The PDK used here is IHP SG13G2 with a modified .lib file: the timing, capacitance and power values were changed, while the .lef, .gds and wire RC files are unchanged. All results below are for the modified .lib, and differ from what the original PDK gives.

<file path="src/rtl/cic_decim_scheduler.sv">
// cic_decim_scheduler: gates sample strobes into CIC eni/eno, flushes and settles the CIC on ratio changes
module cic_decim_scheduler #(
  parameter int RMAX = 64,
  parameter int R_DEF = 4,
  parameter int N = 2,
  parameter int M = 1,
  parameter int FLUSH_CYC = 2,
  localparam int RW = $clog2(RMAX + 1)
) (
  input  logic          clk,
  input  logic          rst,
  input  logic          in_stb,
  input  logic [RW-1:0] cfg_r,
  input  logic          cfg_valid,
  output logic          cfg_ready,
  output logic          cic_rst,
  output logic          eni,
  output logic          eno,
  output logic          out_valid,
  output logic [RW-1:0] r_active,
  output logic          busy
);
  localparam int FW = $clog2(FLUSH_CYC + 1);
  localparam int SW = $clog2(N * M + 2);
  typedef enum logic [1:0] {FLUSH, SETTLE, RUN} state_t;
  state_t        state;
  logic [FW-1:0] fc;
  logic [SW-1:0] sc;
  logic [RW-1:0] ph;
  logic [RW-1:0] r_new;
  logic          ov_q;
  logic          hs;
  // outputs are forced to their reset values while rst is low, not one clock later
  always_comb begin
    cfg_ready = (state != FLUSH) & rst;
    hs        = cfg_valid & cfg_ready;
    cic_rst   = (state == FLUSH) | ~rst;
    busy      = (state != RUN) | ~rst;
    eni       = in_stb & (state != FLUSH) & rst;
    eno       = eni & (ph == r_active - 1'b1);
    out_valid = ov_q & rst;
    r_new     = (cfg_r == '0) ? RW'(1) : (cfg_r > RW'(RMAX)) ? RW'(RMAX) : cfg_r;
  end
  always_ff @(posedge clk) begin
    if (!rst) begin
      state    <= FLUSH;
      fc       <= '0;
      sc       <= '0;
      ph       <= '0;
      r_active <= RW'(R_DEF);
      ov_q     <= 1'b0;
    end else begin
      ov_q <= eno & (state == RUN) & ~hs;
      if (eni) ph <= eno ? '0 : ph + 1'b1;
      if (hs) begin
        r_active <= r_new;
        state    <= FLUSH;
        fc       <= '0;
      end else begin
        case (state)
          FLUSH: begin
            if (fc == FW'(FLUSH_CYC - 1)) begin
              state <= SETTLE;
              ph    <= '0;
              sc    <= '0;
            end else fc <= fc + 1'b1;
          end
          SETTLE: begin
            if (eno) begin
              sc <= sc + 1'b1;
              if (sc == SW'(N * M)) state <= RUN;
            end
          end
          RUN: state <= RUN;
          default: state <= FLUSH;
        endcase
      end
    end
  end
endmodule
</file>
<file path="config.mk">
export PLATFORM = ihp-sg13g2
export DESIGN_NAME = cic_decim_scheduler
export DESIGN_NICKNAME = d
export VERILOG_FILES = /design/src/rtl/cic_decim_scheduler.sv
export SDC_FILE = /design/constraint.sdc
export NUM_CORES = 1
export LEC_CHECK = 0
export ABC_AREA = 1
export BUFFER_PORTS_ARGS = -buffer_cell sg13g2_buf_4
export CAP_MARGIN = 30
export CORE_AREA = 30 30 94 97
export CTS_CLUSTER_SIZE = 4
export DETAILED_ROUTE_END_ITERATION = 12
export DIE_AREA = 0 0 124 127
export LIB_FILES = /design/modified/sg13g2_stdcell_typ_1p20V_25C.lib
export PLACE_DENSITY = 0.91
export SYNTH_ARGS = -nofsm -noshare
export SYNTH_HDL_FRONTEND = slang
export SYNTH_SLANG_ARGS = --single-unit
</file>
<file path="constraint.sdc">
create_clock -name clk -period 2.07 [get_ports clk]
set_input_delay 0 -clock clk [delete_from_list [all_inputs] [get_ports clk]]
set_output_delay 0 -clock clk [all_outputs]
set_load 0.02 [all_outputs]
</file>
<file path="ihp-sg13g2_excerpts/config.mk">
# From ihp-sg13g2/config.mk (excerpt)
# A value set with ?= is a default, which the design's own settings replace.
export DONT_USE_CELLS += \
sg13g2_lgcp_1 \
sg13g2_sighold \
sg13g2_slgcp_1 \
sg13g2_dfrbp_2
export MIN_ROUTING_LAYER    ?= Metal2
export MAX_ROUTING_LAYER    ?= Metal5
</file>
<file path="ihp-sg13g2_excerpts/tech.lef">
# From ihp-sg13g2/lef/sg13g2_tech.lef (excerpt)
LAYER Metal2
  TYPE ROUTING ;
  DIRECTION VERTICAL ;
  PITCH 0.48 ;
  WIDTH 0.20 ;
END Metal2
LAYER Metal3
  TYPE ROUTING ;
  DIRECTION HORIZONTAL ;
  PITCH 0.42 ;
  WIDTH 0.20 ;
END Metal3
LAYER Metal4
  TYPE ROUTING ;
  DIRECTION VERTICAL ;
  PITCH 0.48 ;
  WIDTH 0.20 ;
END Metal4
LAYER Metal5
  TYPE ROUTING ;
  DIRECTION HORIZONTAL ;
  PITCH 0.42 ;
  WIDTH 0.20 ;
END Metal5
# From ihp-sg13g2/lef/sg13g2_stdcell.lef (excerpt)
SITE CoreSite
  CLASS CORE ;
  SIZE 0.48 BY 3.78 ;
END CoreSite
</file>
<file path="ihp-sg13g2_excerpts/setRC.tcl">
# From ihp-sg13g2/setRC.tcl (excerpt)
# kohm/um and pF/um, for estimates until the routed wires are extracted.
set_layer_rc -layer Metal2 -resistance 2.53519E-03 -capacitance 1.69121E-04
set_layer_rc -layer Metal3 -resistance 1.54329E-03 -capacitance 1.82832E-04
set_layer_rc -layer Metal4 -resistance 6.31424E-04 -capacitance 1.66454E-04
set_layer_rc -layer Metal5 -resistance 6.84051E-04 -capacitance 8.57431E-05
set_wire_rc -signal -resistance 2.07259E-03 -capacitance 1.73072E-04
set_wire_rc -clock -resistance 2.48603E-03 -capacitance 1.44812E-04
</file>
<file path="ihp-sg13g2_excerpts/modified/cells.lib">
/* modified .lib (not the original values) */
/* Excerpt of the modified library that the flow read. It holds, for a selection of cell families,
   the type with the most instances after synthesis (run 1). Some cells of the worst setup path
   after layout (run 1) are included. Delay tables are given for some arcs of that path, cut to the
   rows and columns near its slews and loads. The other tables are samples, cut to their first index
   points. Other cells, attributes and tables are omitted. */
/* /design/modified/sg13g2_stdcell_typ_1p20V_25C.lib (modified) */
library (sg13g2_stdcell_typ_1p20V_25C) {
  delay_model : table_lookup;
  capacitive_load_unit (1,pf);
  leakage_power_unit : "1pW";
  time_unit : "1ns";
  voltage_unit : "1V";
  input_threshold_pct_fall : 50;
  input_threshold_pct_rise : 50;
  nom_voltage : 1.2;
  output_threshold_pct_fall : 50;
  output_threshold_pct_rise : 50;
  slew_lower_threshold_pct_fall : 20;
  slew_lower_threshold_pct_rise : 20;
  slew_upper_threshold_pct_fall : 80;
  slew_upper_threshold_pct_rise : 80;
  power_lut_template (POWER_7x7ds1) {
    variable_1 : input_transition_time;
    variable_2 : total_output_net_capacitance;
  }
  lu_table_template (TIMING_DELAY_7x7ds1) {
    variable_1 : input_net_transition;
    variable_2 : total_output_net_capacitance;
  }
  power_lut_template (passive_POWER_7x1ds1) {
    variable_1 : input_transition_time;
  }
  cell (sg13g2_a21oi_1) {
    area : 9.072;
    cell_leakage_power : 77.8444;
    pin (Y) {
      direction : "output";
      function : "!((A1*A2)+B1)";
      timing () {
        related_pin : "A1";
        timing_sense : negative_unate;
        timing_type : combinational;
        cell_rise (TIMING_DELAY_7x7ds1) {
          index_1 ("0.0186, 0.0966, 0.174");
          index_2 ("0.001, 0.0234");
          values ( \
            "0.0394046, 0.150111", \
            "0.0610242, 0.177376", \
            "0.0728587, 0.2003" \
          );
        }
      }
    }
    pin (A1) {
      direction : "input";
      capacitance : 0.00247141;
      rise_capacitance : 0.00244845;
      fall_capacitance : 0.00249437;
    }
    pin (A2) {
      direction : "input";
      capacitance : 0.00250058;
      rise_capacitance : 0.00253857;
      fall_capacitance : 0.00246259;
    }
    pin (B1) {
      direction : "input";
      capacitance : 0.0023602;
      rise_capacitance : 0.00241802;
      fall_capacitance : 0.00230239;
    }
  }
  cell (sg13g2_and2_1) {
    area : 9.072;
    cell_leakage_power : 125.225;
    pin (X) {
      direction : "output";
      function : "(A*B)";
      timing () {
        related_pin : "A";
        timing_sense : positive_unate;
        timing_type : combinational;
        cell_rise (TIMING_DELAY_7x7ds1) {
          index_1 ("0.0186, 0.0966");
          index_2 ("0.001, 0.0234, 0.039");
          values ( \
            "0.0556899, 0.113469, 0.150179", \
            "0.0827292, 0.141326, 0.177972" \
          );
        }
      }
    }
    pin (A) {
      direction : "input";
      capacitance : 0.00183064;
      rise_capacitance : 0.00183195;
      fall_capacitance : 0.00182933;
    }
    pin (B) {
      direction : "input";
      capacitance : 0.00182601;
      rise_capacitance : 0.00186444;
      fall_capacitance : 0.00178757;
    }
  }
  cell (sg13g2_buf_1) {
    area : 7.2576;
    pin (X) {
      direction : "output";
      function : "A";
      timing () {
        related_pin : "A";
        timing_sense : positive_unate;
        timing_type : combinational;
        cell_fall (TIMING_DELAY_7x7ds1) {
          index_1 ("0.0186, 0.0966");
          index_2 ("0.001, 0.0234, 0.039");
          values ( \
            "0.0453205, 0.0927863, 0.122786", \
            "0.0735139, 0.122237, 0.152293" \
          );
        }
      }
    }
    pin (A) {
      direction : "input";
      capacitance : 0.00196915;
      rise_capacitance : 0.00199468;
      fall_capacitance : 0.00194362;
    }
  }
  cell (sg13g2_buf_8) {
    area : 23.5872;
    cell_leakage_power : 713.471;
    pin (X) {
      direction : "output";
      function : "A";
    }
    pin (A) {
      direction : "input";
      capacitance : 0.00745223;
      rise_capacitance : 0.0075767;
      fall_capacitance : 0.00732777;
    }
  }
  cell (sg13g2_dfrbpq_1) {
    area : 48.9888;
    cell_leakage_power : 362.466;
    pin (Q) {
      direction : "output";
      function : "IQ";
      timing () {
        related_pin : "CLK";
        timing_sense : non_unate;
        timing_type : rising_edge;
        cell_fall (TIMING_DELAY_7x7ds1) {
          index_1 ("0.0186, 0.0966");
          index_2 ("0.001, 0.0234, 0.039");
          values ( \
            "0.0971996, 0.131744, 0.153551", \
            "0.120893, 0.155517, 0.17741" \
          );
        }
      }
    }
    pin (CLK) {
      direction : "input";
      capacitance : 0.00238192;
      rise_capacitance : 0.00255364;
      fall_capacitance : 0.00218159;
      internal_power () {
        rise_power (passive_POWER_7x1ds1) {
          index_1 ("0.0186, 0.0966, 0.174");
          values ( \
            "0.015576, 0.0150313, 0.0150685" \
          );
        }
      }
    }
    pin (D) {
      direction : "input";
      capacitance : 0.00122087;
      rise_capacitance : 0.0012122;
      fall_capacitance : 0.00122956;
    }
    pin (RESET_B) {
      direction : "input";
      capacitance : 0.00437453;
      rise_capacitance : 0.00438307;
      fall_capacitance : 0.00436741;
    }
    ff (IQ,IQN) {
      clear : "RESET_B'";
      clocked_on : "CLK";
      next_state : "D";
    }
  }
  cell (sg13g2_inv_1) {
    area : 5.4432;
    cell_leakage_power : 52.2927;
    pin (Y) {
      direction : "output";
      function : "!(A)";
      timing () {
        related_pin : "A";
        timing_sense : negative_unate;
        timing_type : combinational;
        cell_rise (TIMING_DELAY_7x7ds1) {
          index_1 ("0.0186, 0.0966");
          index_2 ("0.001, 0.0234, 0.039");
          values ( \
            "0.0170687, 0.0704644, 0.106354", \
            "0.0330617, 0.105725, 0.143044" \
          );
        }
      }
    }
    pin (A) {
      direction : "input";
      capacitance : 0.00266673;
      rise_capacitance : 0.00271486;
      fall_capacitance : 0.00261861;
    }
  }
  cell (sg13g2_nand2_1) {
    area : 7.2576;
    cell_leakage_power : 49.5598;
    pin (Y) {
      direction : "output";
      function : "!(A*B)";
    }
    pin (A) {
      direction : "input";
      capacitance : 0.00236646;
      rise_capacitance : 0.00240066;
      fall_capacitance : 0.00233226;
    }
    pin (B) {
      direction : "input";
      capacitance : 0.00244206;
      rise_capacitance : 0.00253874;
      fall_capacitance : 0.00234536;
    }
  }
  cell (sg13g2_nand2_2) {
    area : 10.8864;
    pin (Y) {
      direction : "output";
      function : "!(A*B)";
      timing () {
        related_pin : "A";
        timing_sense : negative_unate;
        timing_type : combinational;
        cell_fall (TIMING_DELAY_7x7ds1) {
          index_1 ("0.0186, 0.0966, 0.174");
          index_2 ("0.001, 0.0468");
          values ( \
            "0.0297021, 0.137481", \
            "0.0520707, 0.181777", \
            "0.0646916, 0.220252" \
          );
        }
      }
    }
    pin (A) {
      direction : "input";
      capacitance : 0.00458513;
      rise_capacitance : 0.00466106;
      fall_capacitance : 0.0045092;
    }
    pin (B) {
      direction : "input";
      capacitance : 0.00468477;
      rise_capacitance : 0.00488089;
      fall_capacitance : 0.00448864;
    }
  }
  cell (sg13g2_nor2_1) {
    area : 7.2576;
    cell_leakage_power : 87.0697;
    pin (Y) {
      direction : "output";
      function : "!(A+B)";
      timing () {
        related_pin : "A";
        timing_sense : negative_unate;
        timing_type : combinational;
        cell_fall (TIMING_DELAY_7x7ds1) {
          index_1 ("0.0186, 0.0966");
          index_2 ("0.001, 0.0234");
          values ( \
            "0.0221294, 0.0674604", \
            "0.0452643, 0.108457" \
          );
        }
      }
      internal_power () {
        related_pin : "B";
        rise_power (POWER_7x7ds1) {
          index_1 ("0.0186, 0.0966, 0.174");
          index_2 ("0.001, 0.0234, 0.039");
          values ( \
            "0.00362848, 0.00430715, 0.00431122", \
            "0.00349298, 0.0038957, 0.0039534", \
            "0.00374328, 0.00385977, 0.0038907" \
          );
        }
      }
    }
    pin (A) {
      direction : "input";
      capacitance : 0.00288865;
      rise_capacitance : 0.00286157;
      fall_capacitance : 0.00291572;
    }
    pin (B) {
      direction : "input";
      capacitance : 0.00277311;
      rise_capacitance : 0.00284313;
      fall_capacitance : 0.00270307;
    }
  }
  cell (sg13g2_nor4_2) {
    area : 21.7728;
    pin (Y) {
      direction : "output";
      function : "!(A+B+C+D)";
      timing () {
        related_pin : "B";
        timing_sense : negative_unate;
        timing_type : combinational;
        cell_rise (TIMING_DELAY_7x7ds1) {
          index_1 ("0.0186, 0.0966, 0.174");
          index_2 ("0.001, 0.0468");
          values ( \
            "0.0936338, 0.335464", \
            "0.115959, 0.358959", \
            "0.13049, 0.377645" \
          );
        }
      }
    }
    pin (A) {
      direction : "input";
      capacitance : 0.00547094;
      rise_capacitance : 0.00540773;
      fall_capacitance : 0.00553413;
    }
    pin (B) {
      direction : "input";
      capacitance : 0.0054313;
      rise_capacitance : 0.00541482;
      fall_capacitance : 0.00544778;
    }
    pin (C) {
      direction : "input";
      capacitance : 0.00538846;
      rise_capacitance : 0.00541514;
      fall_capacitance : 0.00536177;
    }
    pin (D) {
      direction : "input";
      capacitance : 0.00525727;
      rise_capacitance : 0.00543275;
      fall_capacitance : 0.0050818;
    }
  }
  cell (sg13g2_o21ai_1) {
    area : 9.072;
    cell_leakage_power : 69.652;
    pin (Y) {
      direction : "output";
      function : "!((A1+A2)*B1)";
      timing () {
        related_pin : "A1";
        timing_sense : negative_unate;
        timing_type : combinational;
        cell_rise (TIMING_DELAY_7x7ds1) {
          index_1 ("0.0186, 0.0966");
          index_2 ("0.001, 0.0234, 0.039");
          values ( \
            "0.0394365, 0.13194, 0.195281", \
            "0.0562555, 0.151059, 0.214566" \
          );
        }
      }
      internal_power () {
        related_pin : "B1";
        rise_power (POWER_7x7ds1) {
          index_1 ("0.0186, 0.0966, 0.174");
          index_2 ("0.001, 0.0234, 0.039");
          values ( \
            "0.00327967, 0.00427422, 0.00425946", \
            "0.00298266, 0.00381714, 0.00389261", \
            "0.0032698, 0.003537, 0.00380106" \
          );
        }
      }
    }
    pin (A1) {
      direction : "input";
      capacitance : 0.00279839;
      rise_capacitance : 0.00287527;
      fall_capacitance : 0.0027215;
    }
    pin (A2) {
      direction : "input";
      capacitance : 0.0027727;
      rise_capacitance : 0.00292786;
      fall_capacitance : 0.00261754;
    }
    pin (B1) {
      direction : "input";
      capacitance : 0.00266399;
      rise_capacitance : 0.00273868;
      fall_capacitance : 0.0025893;
    }
  }
  cell (sg13g2_tiehi) {
    area : 7.2576;
    cell_leakage_power : 35.4203;
    pin (L_HI) {
      direction : "output";
      function : "1";
    }
  }
  cell (sg13g2_xnor2_1) {
    area : 14.5152;
    cell_leakage_power : 140.232;
    pin (Y) {
      direction : "output";
      function : "!(A^B)";
      timing () {
        related_pin : "A";
        timing_sense : non_unate;
        timing_type : combinational;
        cell_rise (TIMING_DELAY_7x7ds1) {
          index_1 ("0.0186, 0.0966");
          index_2 ("0.001, 0.0234, 0.039");
          values ( \
            "0.0527642, 0.180823, 0.268057", \
            "0.0794797, 0.212026, 0.299613" \
          );
        }
      }
    }
    pin (A) {
      direction : "input";
      capacitance : 0.00477852;
      rise_capacitance : 0.00480673;
      fall_capacitance : 0.00475031;
    }
    pin (B) {
      direction : "input";
      capacitance : 0.00432506;
      rise_capacitance : 0.00434317;
      fall_capacitance : 0.00430696;
    }
  }
}
</file>
(results with the modified .lib)
After elaboration in Yosys (flattened, before gate mapping)
Cells that the tools add are included.

Bits in registers: 21. Input port bits: 11. Output and inout bits: 13. Logic and storage cells: 55.

$add $sub $neg: 4. Magnitude comparators: 1. Equal/unequal tests: 9. Mux-type cells: 14. Bitwise gates (word level): 13. Reductions and logical operators: 8.

Operators by type and width (number): $mux W7 (7); $mux W2 (5); $and A1 B1 Y1 (8); $add A7 B1 Y7 const B (1); $eq A7 B7 Y1 (1); $gt A7 B7 Y1 const B (1); $logic_not A7 Y1 (1); $sub A7 B1 Y7 const B (1); $ne A2 B2 Y1 const B (3); $pmux W2 S3 (1); $add A2 B1 Y2 const B (2); $eq A2 B1 Y1 const B (2); $eq A2 B2 Y1 const B (2); $pmux W2 S2 (1); $reduce_and A4 Y1 (1); $reduce_bool A2 Y1 (2); $not A1 Y1 (3); $reduce_and A3 Y1 (1); $logic_not A2 Y1 (1); $ne A2 B1 Y1 const B (1); $or A1 B1 Y1 (2); $reduce_and A2 Y1 (1); $reduce_or A2 Y1 (1).

Logic depth before layout (Yosys ltp)
Gate-level depths: netlist (run 1).

Depth after elaboration: 9. Gate-level depth with buffers: 13. Mapped depth without buffers: 12.

Worst setup path before layout (run 1)
Ideal clock, no wire load.

Path kind: register to register. Start: reg state[0]. End: reg ph[0]. Setup time: 0.075 ns. Data arrival time: 0.936 ns. Required time: 1.995 ns. Slack: 1.059 ns. Stages on the path, launching flop included: 9. Path buffers: 0. Period minus slack after synthesis: 1.011 ns. Cell sequence: dfrbpq_1 > o21ai_1 > nor2b_2 > o21ai_1 > nor2_1 > nand2_1 > nor4_2 > nand2b_2 > nor2_1.

Longest elaborated chain between the ends: 9. Elaborated cells between the ends (all ways): 12. Classes of those cells: mux: 5; bitwise: 5; reduce/logical: 2.

Ends and longest elaborated chain: start, declared (line 26) `state_t state;`; start signal, assigned (line 46) `state <= FLUSH;`; start signal, assigned (line 57) `state <= FLUSH;`; start signal, assigned (line 63) `state <= SETTLE;`; $reduce_bool A2 Y1 (*) (line 39) `eni = in_stb & (state != FLUSH) & rst;`; $and A1 B1 Y1 (*) (2 in a row) (line 39); net eni (line 17) `output logic eni,`; $and A1 B1 Y1 (*) (line 40) `eno = eni & (ph == r_active - 1'b1);`; net eno (line 18) `output logic eno,`; $mux W7 (*) (2 in a row) (line 54) `if (eni) ph <= eno ? '0 : ph + 1'b1;`; $mux W7 (line 62) `if (fc == FW'(FLUSH_CYC - 1)) begin`; $mux W7 (line 60) `case (state)`; $mux W7 (*) (line 55) `if (hs) begin`; end signal, assigned (line 54); end, declared (line 29) `logic [RW-1:0] ph;`.

The timed path passes the listed nets; every way through them passes the cells marked *. A chain may end at the register's enable or synchronous reset.

Final worst setup path (run 1)
Start: reg r_active[1]. End: reg ph[1].

Longest elaborated chain between the ends: 8.

Ends and longest elaborated chain: start, declared (line 20) `output logic [RW-1:0] r_active,`; start signal, assigned (line 50) `r_active <= RW'(R_DEF);`; start signal, assigned (line 56) `r_active <= r_new;`; $sub A7 B1 Y7 (*) (line 40); $eq A7 B7 Y1 (*) (line 40); $and A1 B1 Y1 (*) (line 40); $mux W7 (*) (2 in a row) (line 54); $mux W7 (line 62); $mux W7 (line 60); $mux W7 (*) (line 55).

Every way passes the cells marked *; elsewhere a longest branch is shown, timed or not.

Cells and area after synthesis (run 1), for the excerpt's cell types
Instances and area: inv_1 (number 29, area 157.9 sq um); nor2_1 (number 27, area 196.0 sq um); o21ai_1 (number 25, area 226.8 sq um); dfrbpq_1 (number 21, area 1028.8 sq um); nand2_1 (number 12, area 87.1 sq um); xnor2_1 (number 10, area 145.2 sq um); nand2_2 (number 5, area 54.4 sq um); a21oi_1 (number 4, area 36.3 sq um); and2_1 (number 3, area 27.2 sq um); buf_8 (number 2, area 47.2 sq um); nor4_2 (number 1, area 21.8 sq um); tiehi (number 1, area 7.3 sq um); types not in the excerpt (10) (number 27, area 292.0 sq um); total (number 167, area 2327.8 sq um).

Cell delays on the worst setup path of the routed design (run 1)
Extracted parasitics: loads include the wires, and delays are computed at the effective capacitance, not at the whole load.

Path kind: register to register. Clock arrival at the launching flip-flop: 0.1571 ns.

Arcs: dfrbpq_1 (pins CLK -> Q, transitions rise -> fall, wire delay to the input 0.0000 ns, slew at the input 0.0475 ns, output load 0.0123 pF, cell delay 0.1234 ns, arrival at the output 0.2805 ns); buf_1 (pins A -> X, transitions fall -> fall, wire delay to the input 0.0001 ns, slew at the input 0.0290 ns, output load 0.0289 pF, cell delay 0.1071 ns, arrival at the output 0.3877 ns); nor3_2 (pins B -> Y, transitions fall -> rise, wire delay to the input 0.0003 ns, slew at the input 0.0820 ns, output load 0.0160 pF, cell delay 0.1345 ns, arrival at the output 0.5225 ns); nand2_2 (pins A -> Y, transitions rise -> fall, wire delay to the input 0.0002 ns, slew at the input 0.1181 ns, output load 0.0096 pF, cell delay 0.0811 ns, arrival at the output 0.6038 ns); a21oi_1 (pins A1 -> Y, transitions fall -> rise, wire delay to the input 0.0002 ns, slew at the input 0.0591 ns, output load 0.0080 pF, cell delay 0.0862 ns, arrival at the output 0.6902 ns); nor2_1 (pins A -> Y, transitions rise -> fall, wire delay to the input 0.0001 ns, slew at the input 0.0782 ns, output load 0.0075 pF, cell delay 0.0568 ns, arrival at the output 0.7470 ns); nor4_2 (pins B -> Y, transitions fall -> rise, wire delay to the input 0.0001 ns, slew at the input 0.0380 ns, output load 0.0143 pF, cell delay 0.1694 ns, arrival at the output 0.9165 ns); nand2b_2 (pins A_N -> Y, transitions rise -> rise, wire delay to the input 0.0001 ns, slew at the input 0.1561 ns, output load 0.0342 pF, cell delay 0.1905 ns, arrival at the output 1.1071 ns); nor2_1 (pins B -> Y, transitions rise -> fall, wire delay to the input 0.0004 ns, slew at the input 0.0917 ns, output load 0.0030 pF, cell delay 0.0429 ns, arrival at the output 1.1504 ns).

Data arrival time: 1.1504 ns. Required time: 2.1590 ns. Slack: 1.0086 ns.

(results with the modified .lib)
==> impl_metrics.ini, run 1 <==
[power]
p_clk_share_pct = 11.9
power_frac_comb_pct = 25.9
ir_drop_mv = 6.601
p_sw_w = 0.0002800
intPower_w = 0.001152
pwr-share-seq_pct = 62.2
power_density_mw_per_mm2 = 488.1
total_power_w = 0.001432
leakagePower_nw = 61.76
swShare_pct = 19.56

[cells_and_area]
nNetsFinal = 234
antenna_cells = 0
finalNonFillerCells = 224
syn_to_final_growth_pct = 26.03
final_layout_size_suffix_gt1_share_pct = 19.64

[floorplanning]
rows = 17
tap_cells = 0
pin_count = 24
initial_utilization_pct = 57.17
die_w_um = 124
coreArea_sq_mm = 0.004072
dieArea_sq_mm = 0.01575
die-height_um = 127

[critical_path]
cp_top_family = simple AND/OR/NAND/NOR gates
crit_chain = buf_1, nor3_2, nand2_2, a21oi_1, nor2_1, nor4_2, nand2b_2, nor2_1
path_max_fanout = 7
worstSetupEndpointType = flop
critPathLaunchType = flop
cp_common_cell = nor2_1
cp_slowest_cell = nand2b_2
criticalPathCategory = reg2reg
worstPathArrival_ns = 1.15
critPathMaxStageDelay_ns = 0.19
required_ns = 2.16
crit_buf_inv = 1

[timing]
finalSetupViolations = 0
post-route-period-util_pct = 51.28
slew_violations = 0
worstMarginPinSlew_ns = 0.2389
drv_fanout = 0
hold_violations = 0
finalClockSkew_ns = 0.007477
period_minus_slack_ns = 1.061
fmax_mhz = 942.1
worst_slack_ns = 1.009
fin_setup_tns_ns = 0
slew_headroom_pct = 90.47
rsz0062_at_grt = no
timing.hold.ws_ns = 0.01467

[placed_design]
pre_cts_slack_ns = 1.019
dp.final_hpwl_um = 3788
place_inst = 210
place.gp.congestion = 0.5233
portBuffers = 23

[cts]
hold_buffers = 5
clockBufferDepth = 2
clk_pin_slew_worst_paths_ns = 0.05
cts_tree = built
root_buffer = buf_2
cts-resized-gates = 0
cts_sinks = 21
cts_setup_buffers = 0
numCtsBuffers = 5
clk_latency_ns = 0.16
htree_levels = 2

[drt]
drt-initial-drc-count = 78
drc = 0
totalWireLength_um = 4602
ant_nets = 0
vias_per_cell = 5.299
wl_per_cell_um = 20.54
firstDrtPassIters = 4
vias = 1187

[logic_synthesis]
synthSimpleGateAreaFrac_pct = 28.22
synth-compound-area-share_pct = 12.23
synth_top_area_share_pct = 44.19
synth-xor-area-share_pct = 6.236
synth_comb_area_leader = simple AND/OR/NAND/NOR gates
yosys_warnings = 1
synth_mux_area_share_pct = 0
syn-instance-count = 167
netlist_area_sq_mm = 0.002328
ys_seq_area_share_pct = 44.19
ys_ff_latch = 21
synth.distinct_cells = 22
syn_area_per_cell_sq_um = 13.94
ys_top_cells_by_area = dfrbpq_1, o21ai_1, nor2_1
yosysTopAreaCell = dfrbpq_1

[grt]
grt_pass1_vias = 1154
grt_pass1_wl_um = 7164
grt_use_total_pct = 4.101
antenna_found_initial = 0
grt-ovfl-total = 0
grt_max_degree = 9

[run_status]
outcome = finished, final reports clean

[job]
drv_cap = 0

[hold_path]
hp-class = in2reg
[path summary, 6_finish.rpt]
| check | to | cells after the start | from | slack, ns |
|---|---|---|---|---|
| worst max-delay path | ph[1] | 8 | r_active[1] | 1.01 |
| worst min-delay path | r_active[2] | 3 | cfg_r[2] | 0.01 |
| worst max register to register | ph[1] | 8 | r_active[1] | 1.01 |
| worst min register to register | fc[1] | 2 | fc[1] | 0.20 |
[kinds of logic (layout without fill, tap and decap cells)]
| logic type | after synthesis | in the layout |
|---|---|---|
| simple gates | 73 | 73 |
| xor+xnor | 10 | 10 |
| buf+inv | 31 | 68 |
| compound gates | 31 | 31 |
| other cells | 1 | 21 |
| flops | 21 | 21 |
[cells in the final DEF (no fill, tap or decap), drive strengths merged]
cell type | netlist | layout
a21oi | 4 | 4
a22oi | 2 | 2
and2 | 3 | 3
and3 | 1 | 1
buf | 2 | 30
dfrbpq | 21 | 21
dlygate4sd3 | 0 | 6
inv | 29 | 32
nand2 | 17 | 17
nand2b | 4 | 4
nor2 | 32 | 32
nor2b | 5 | 5
nor3 | 8 | 8
nor4 | 3 | 3
o21ai | 25 | 25
tiehi | 1 | 21
xnor2 | 10 | 10
[Yosys cell counts (all sizes together)]
master,n
nand2b,4
dfrbpq,21
nor2,32
a22oi,2
xnor2,10
tiehi,1
and3,1
and2,3
nor2b,5
buf,2
a21oi,4
inv,29
nand2,17
o21ai,25
nor3,8
nor4,3
[power groups by stage]
stage / Clock, W / Combinational (W) / Sequential [W]
finish: 0.000171 / 0.000370 / 0.000891
CTS: 0.000176 / 0.000368 / 0.000891
floorplan: 0 / 0.000243 / 0.000900
global placement: 0 / 0.000341 / 0.000900
detailed placement: 0 / 0.000357 / 0.000903
global route: 0.000196 / 0.000403 / 0.000892
[sequential cells by signal, summed over array words and instances, names as in the netlist]
| signal | flops |
|---|---|
| fc | 2 |
| ov_q | 1 |
| ph | 7 |
| r_active | 7 |
| sc | 2 |
| state | 2 |
[worst min-delay path, cell delays in order]
cell,delay (ns)
buf_4,0.06
a22oi_1,0.04
nand2_1,0.04
[cell type report]
cell class                      count  area [sq um]
Tie cell                           21         152.4
Sequential cell                    21          1029
Inverter                           29         157.9
Fill cell                         201          1138
Clock buffer                        5         45.36
Clock inverter                      3         16.33
Timing Repair Buffer               31         446.3
Multi-Input combinational cell    114          1087
[metrics by stage]
| stage | utilization (%) | cell area, sq um |
|---|---|---|
| finish | 72.06 | 2934 |
| global placement | 68.14 | 2774 |
| detailed placement | 68.14 | 2774 |
| global route | 72.06 | 2934 |
| floorplan | - | 2473 |
| CTS | 71.66 | 2918 |
[metal layers]
layer / global-route usage (%) / routed length [um]
Metal5: 0 / 0
Metal4: 0 / 150
Metal3: 5.857 / 1958
Metal2: 11.25 / 2493
Power figures use the tool's default switching activity.
==> run 2, diff against run 1 <==
--- a/config.mk
+++ b/config.mk
@@ -8,12 +8,12 @@
 export ABC_AREA = 1
 export BUFFER_PORTS_ARGS = -buffer_cell sg13g2_buf_4
 export CAP_MARGIN = 30
-export CORE_AREA = 30 30 94 97
+export CORE_AREA = 30 30 96 99
 export CTS_CLUSTER_SIZE = 4
 export DETAILED_ROUTE_END_ITERATION = 12
-export DIE_AREA = 0 0 124 127
+export DIE_AREA = 0 0 126 129
 export LIB_FILES = /design/modified/sg13g2_stdcell_typ_1p20V_25C.lib
-export PLACE_DENSITY = 0.91
+export PLACE_DENSITY = 0.86
 export SYNTH_ARGS = -nofsm -noshare
 export SYNTH_HDL_FRONTEND = slang
 export SYNTH_SLANG_ARGS = --single-unit
==> constraint.sdc (replaced) <==
create_clock -name clk -period 1 [get_ports clk]
set_input_delay 0 -clock clk [delete_from_list [all_inputs] [get_ports clk]]
set_output_delay 0 -clock clk [all_outputs]
set_load 0.02 [all_outputs]
(results with the modified .lib)
==> impl_metrics.ini, run 2 (synthesized netlist as in run 1, its figures left out) <==
[cells_and_area]
final_layout_size_suffix_gt1_share_pct = 25.63
n_fill_cell = 235
final_cell_mix = inv_1, o21ai_1, nor2_1, buf_4, tiehi
antenna_cells = 0
layout_commonest_cell = inv_1
syn_to_final_growth_pct = 33.13
top_regs = ph x7, r_active x7
nNetsFinal = 248

[grt]
grt_use_total_pct = 4.161
grt_pass1_vias = 1204
grt-ovfl-total = 0
grt_pass1_wl_um = 7300
grt_max_degree = 8
antenna_found_initial = 0

[placed_design]
portBuffers = 23
place.gp.congestion = 0.5357
pre_cts_slack_ns = 0.05204
dp.final_hpwl_um = 3593

[cts]
root_buffer = buf_2
clk_pin_slew_worst_paths_ns = 0.05
cts_sinks = 21
numCtsBuffers = 5
htree_levels = 2
cts_tree = built
clockBufferDepth = 2
clk_latency_ns = 0.17

[timing]
worst_slack_ns = 0.02930
hold_violations = 0
rsz0062_at_grt = yes
timing.hold.ws_ns = 0.04496
finalSetupViolations = 0
period_minus_slack_ns = 0.9707
slew_headroom_pct = 91.28
finalClockSkew_ns = 0.006003
fmax_mhz = 1030
worstMarginPinSlew_ns = 0.2188
drv_fanout = 0
slew_violations = 0
post-route-period-util_pct = 97.07

[critical_path]
path_max_fanout = 6
required_ns = 1.10
critPathLaunchType = flop
worstPathArrival_ns = 1.07
worstSetupEndpointType = flop
criticalPathCategory = reg2reg

[floorplanning]
tap_cells = 0
coreArea_sq_mm = 0.004474
die_w_um = 126
die-height_um = 129
dieArea_sq_mm = 0.01625
rows = 18
initial_utilization_pct = 52.03
pin_count = 24

[drt]
vias = 1174
ant_nets = 0
firstDrtPassIters = 4
wl_per_cell_um = 19.92
drt-initial-drc-count = 70
vias_per_cell = 4.933
totalWireLength_um = 4740
drc = 0

[job]
drv_cap = 0

[power]
leakagePower_nw = 71.96
total_power_w = 0.003055
ir_drop_mv = 9.789
power_density_mw_per_mm2 = 985.7

[hold_path]
hp-class = in2reg

[run_status]
outcome = finished, final reports clean
run 2: where the power goes:
group | switching (W) | internal (W)
clock network | 0.000174 | 0.000182
registers | 0.0000636 | 0.00179
logic | 0.000364 | 0.000479
total | 0.000601 | 0.00245
run 2: final cells by class:
type                       count  area, sq um  share of cell area (%)
multi-input combinational    114         1114                   35.95
sequential                    21         1038                   33.49
timing repair buffer          45        575.2                   18.56
inverter                      29        157.9                   5.094
tie                           21        152.4                   4.918
clock buffer                   5        45.36                   1.464
clock inverter                 3        16.33                  0.5269
run 2: path summary, 6_finish.rpt:
check | end | from | slack, ns | depth (start not counted)
min | r_active[0] | cfg_r[6] | 0.04 | 4
max reg2reg | sc[1] | r_active[1] | 0.03 | 13
min reg2reg | fc[1] | fc[1] | 0.20 | 2
max | sc[1] | r_active[1] | 0.03 | 13
run 2: repair_timing:
action,CTS,global route
resized for setup,1,13
setup buffers,0,11
hold buffers,7,0
endpoints found under the hold margin,8,0
cloned,0,0
pin swaps,0,11
setup endpoints to repair,1,10
run 2: critical path: stages (launching register included):
cell	delay (ns)
dfrbpq_2	0.13
buf_2	0.06
nor2_2	0.06
nand2_2	0.05
nor2_2	0.08
buf_1	0.07
nor3_2	0.04
buf_1	0.06
o21ai_1	0.04
nor3_1	0.03
o21ai_1	0.13
nor2b_2	0.05
o21ai_1	0.05
nor2_1	0.03
run 2: stage by stage:
stage	cells	instance area [sq um]	setup TNS, ns	utilization, %
5_1_grt	238	3099	-0.1475	69.26
2_1_floorplan	187	2480	0	-
3_5_place_dp	212	2796	0	62.49
6_report	238	3099	0	69.26
4_1_cts	227	2974	0	66.46
3_3_place_gp	212	2796	0	62.49
run 2: metal layers:
layer / global-route usage, % / up-vias / wire length [um]
Metal5: 0 / - / 11
Metal1: - / 657 / -
Metal4: 0 / 2 / 21
Metal3: 6.174 / 11 / 2032
Metal2: 11.09 / 504 / 2675
==> run 3, diff against run 2 <==
--- a/config.mk
+++ b/config.mk
@@ -9,6 +9,7 @@
 export BUFFER_PORTS_ARGS = -buffer_cell sg13g2_buf_4
 export CAP_MARGIN = 30
 export CORE_AREA = 30 30 96 99
+export CTS_BUF_LIST = sg13g2_buf_16
 export CTS_CLUSTER_SIZE = 4
 export DETAILED_ROUTE_END_ITERATION = 12
 export DIE_AREA = 0 0 126 129
(results with the modified .lib)
==> impl_metrics.ini, run 3 (synthesized netlist as in run 1, its figures left out) <==
[timing]
slew_violations = 0
finalSetupViolations = 0
timing.hold.ws_ns = 0.01713
fmax_mhz = 1049
hold_violations = 0
rsz0062_at_grt = yes
finalClockSkew_ns = 0.0007089
post-route-period-util_pct = 95.37
drv_fanout = 0
worstMarginPinSlew_ns = 0.2198
period_minus_slack_ns = 0.9537
slew_headroom_pct = 91.24

[critical_path]
critPathLaunchType = flop
path_max_fanout = 7
regToRegStartpoint = r_active[1]
criticalPathCategory = reg2reg
worstSetupEndpointType = flop
worstPathArrival_ns = 0.99
reg2reg_slack_ns = 0.05
r2r_cells = 9
required_ns = 1.04
r2r_end = ph[5]

[cts]
numCtsBuffers = 5
clk_latency_ns = 0.11
htree_levels = 2
cts_tree = built
hold_buffers = 0
clockBufferDepth = 2
clk_pin_slew_worst_paths_ns = 0.02
root_buffer = buf_16
cts_sinks = 21

[grt]
grt-ovfl-total = 0
grt_use_total_pct = 4.086
grt_pass1_vias = 1191
grt_max_degree = 8
antenna_found_initial = 0
grt_pass1_wl_um = 7200

[drt]
vias = 1158
wl_per_cell_um = 20.39
ant_nets = 0
drt-initial-drc-count = 50
vias_per_cell = 5.079
drc = 0
totalWireLength_um = 4648
firstDrtPassIters = 4

[cells_and_area]
final_layout_size_suffix_gt1_share_pct = 25.44
nNetsFinal = 238
top_regs = ph x7, r_active x7
stdcell_area_sq_mm = 0.003143
utilization_pct = 70.24
syn_to_final_growth_pct = 35.00
antenna_cells = 0
layout_commonest_cell = inv_1
final_cell_mix = inv_1, o21ai_1, nor2_1, buf_4, tiehi

[floorplanning]
coreArea_sq_mm = 0.004474
dieArea_sq_mm = 0.01625
initial_utilization_pct = 52.03
die_w_um = 126
tap_cells = 0
die-height_um = 129
pin_count = 24
rows = 18

[hold_path]
min_from = cfg_r[4]
min_path_cells = 3
holdPathEnd = r_active[4]
hp-class = in2reg

[power]
leakagePower_nw = 73.14
ir_drop_mv = 8.089
power_density_mw_per_mm2 = 1330

[placed_design]
portBuffers = 23
placed_area_sq_mm = 0.002796
place.gp.congestion = 0.5357
dp.final_hpwl_um = 3593

[run_status]
outcome = finished, final reports clean

[job]
drv_cap = 0
-- run 3: changes by cell type in the layout (fill, tap and decap cells not counted), sizes merged --
cell | before | now
buf | 43 | 40
dlygate4sd3 | 7 | 0
-- run 3: timing repair --
| item | 4_1_cts | 5_1_grt |
|---|---|---|
| setup buffers | 0 | 8 |
| resized for setup | 0 | 10 |
| endpoints found under the setup margin | 0 | 10 |
-- run 3: routing by layer --
metal   track usage, %  wire length [um]
Metal5               0                 0
Metal4               0                38
Metal3           6.109              2031
Metal2           10.82              2578
-- run 3: worst max-delay path, stage by stage, from the launching register on --
cell	delay [ns]
dfrbpq_2	0.13
nor2_2	0.07
nand2_2	0.06
nor2_2	0.08
nor2_1	0.04
o21ai_1	0.08
inv_1	0.04
nor4_2	0.15
nand2b_2	0.19
nor2_1	0.04
-- run 3: worst max path at each step --
stage           startpoint  endpoint  slack [ns]  cells past startpoint
2_1_floorplan     state[1]     ph[0]       0.007                      8
3_3_place_gp   r_active[0]     ph[6]        0.11                      9
3_5_place_dp      state[1]     ph[6]        0.05                     10
4_1_cts        r_active[0]     ph[6]        0.03                      9
5_1_grt        r_active[0]     ph[5]       -0.02                      9
6_report       r_active[1]     ph[5]        0.05                      9
-- run 3: per-stage QoR --
step           setup WS [ns]  power, W  cells  setup TNS (ns)
2_1_floorplan       0.007147  0.002373    187               0
3_3_place_gp          0.1074  0.002591    212               0
3_5_place_dp         0.05204  0.002621    212               0
4_1_cts              0.03053  0.004118    220               0
5_1_grt             -0.01582  0.004297    228        -0.08390
6_report             0.04628  0.004180    228               0
-- run 3: cell type report --
cell class / instances / area, sq um
fillers: 229 / 1332
multi-input cells: 114 / 1129
flip-flops and latches: 21 / 1036
repair buffers: 35 / 424.6
clock buffers: 5 / 226.8
inverters: 29 / 157.9
tie cells: 21 / 152.4
clock inverters: 3 / 16.33
-- run 3: power by group --
group	total (W)	switching (W)	internal (W)
Combinational	0.000826	0.000377	0.000449
Sequential	0.00187	0.0000643	0.00181
Clock	0.00148	0.000241	0.00124
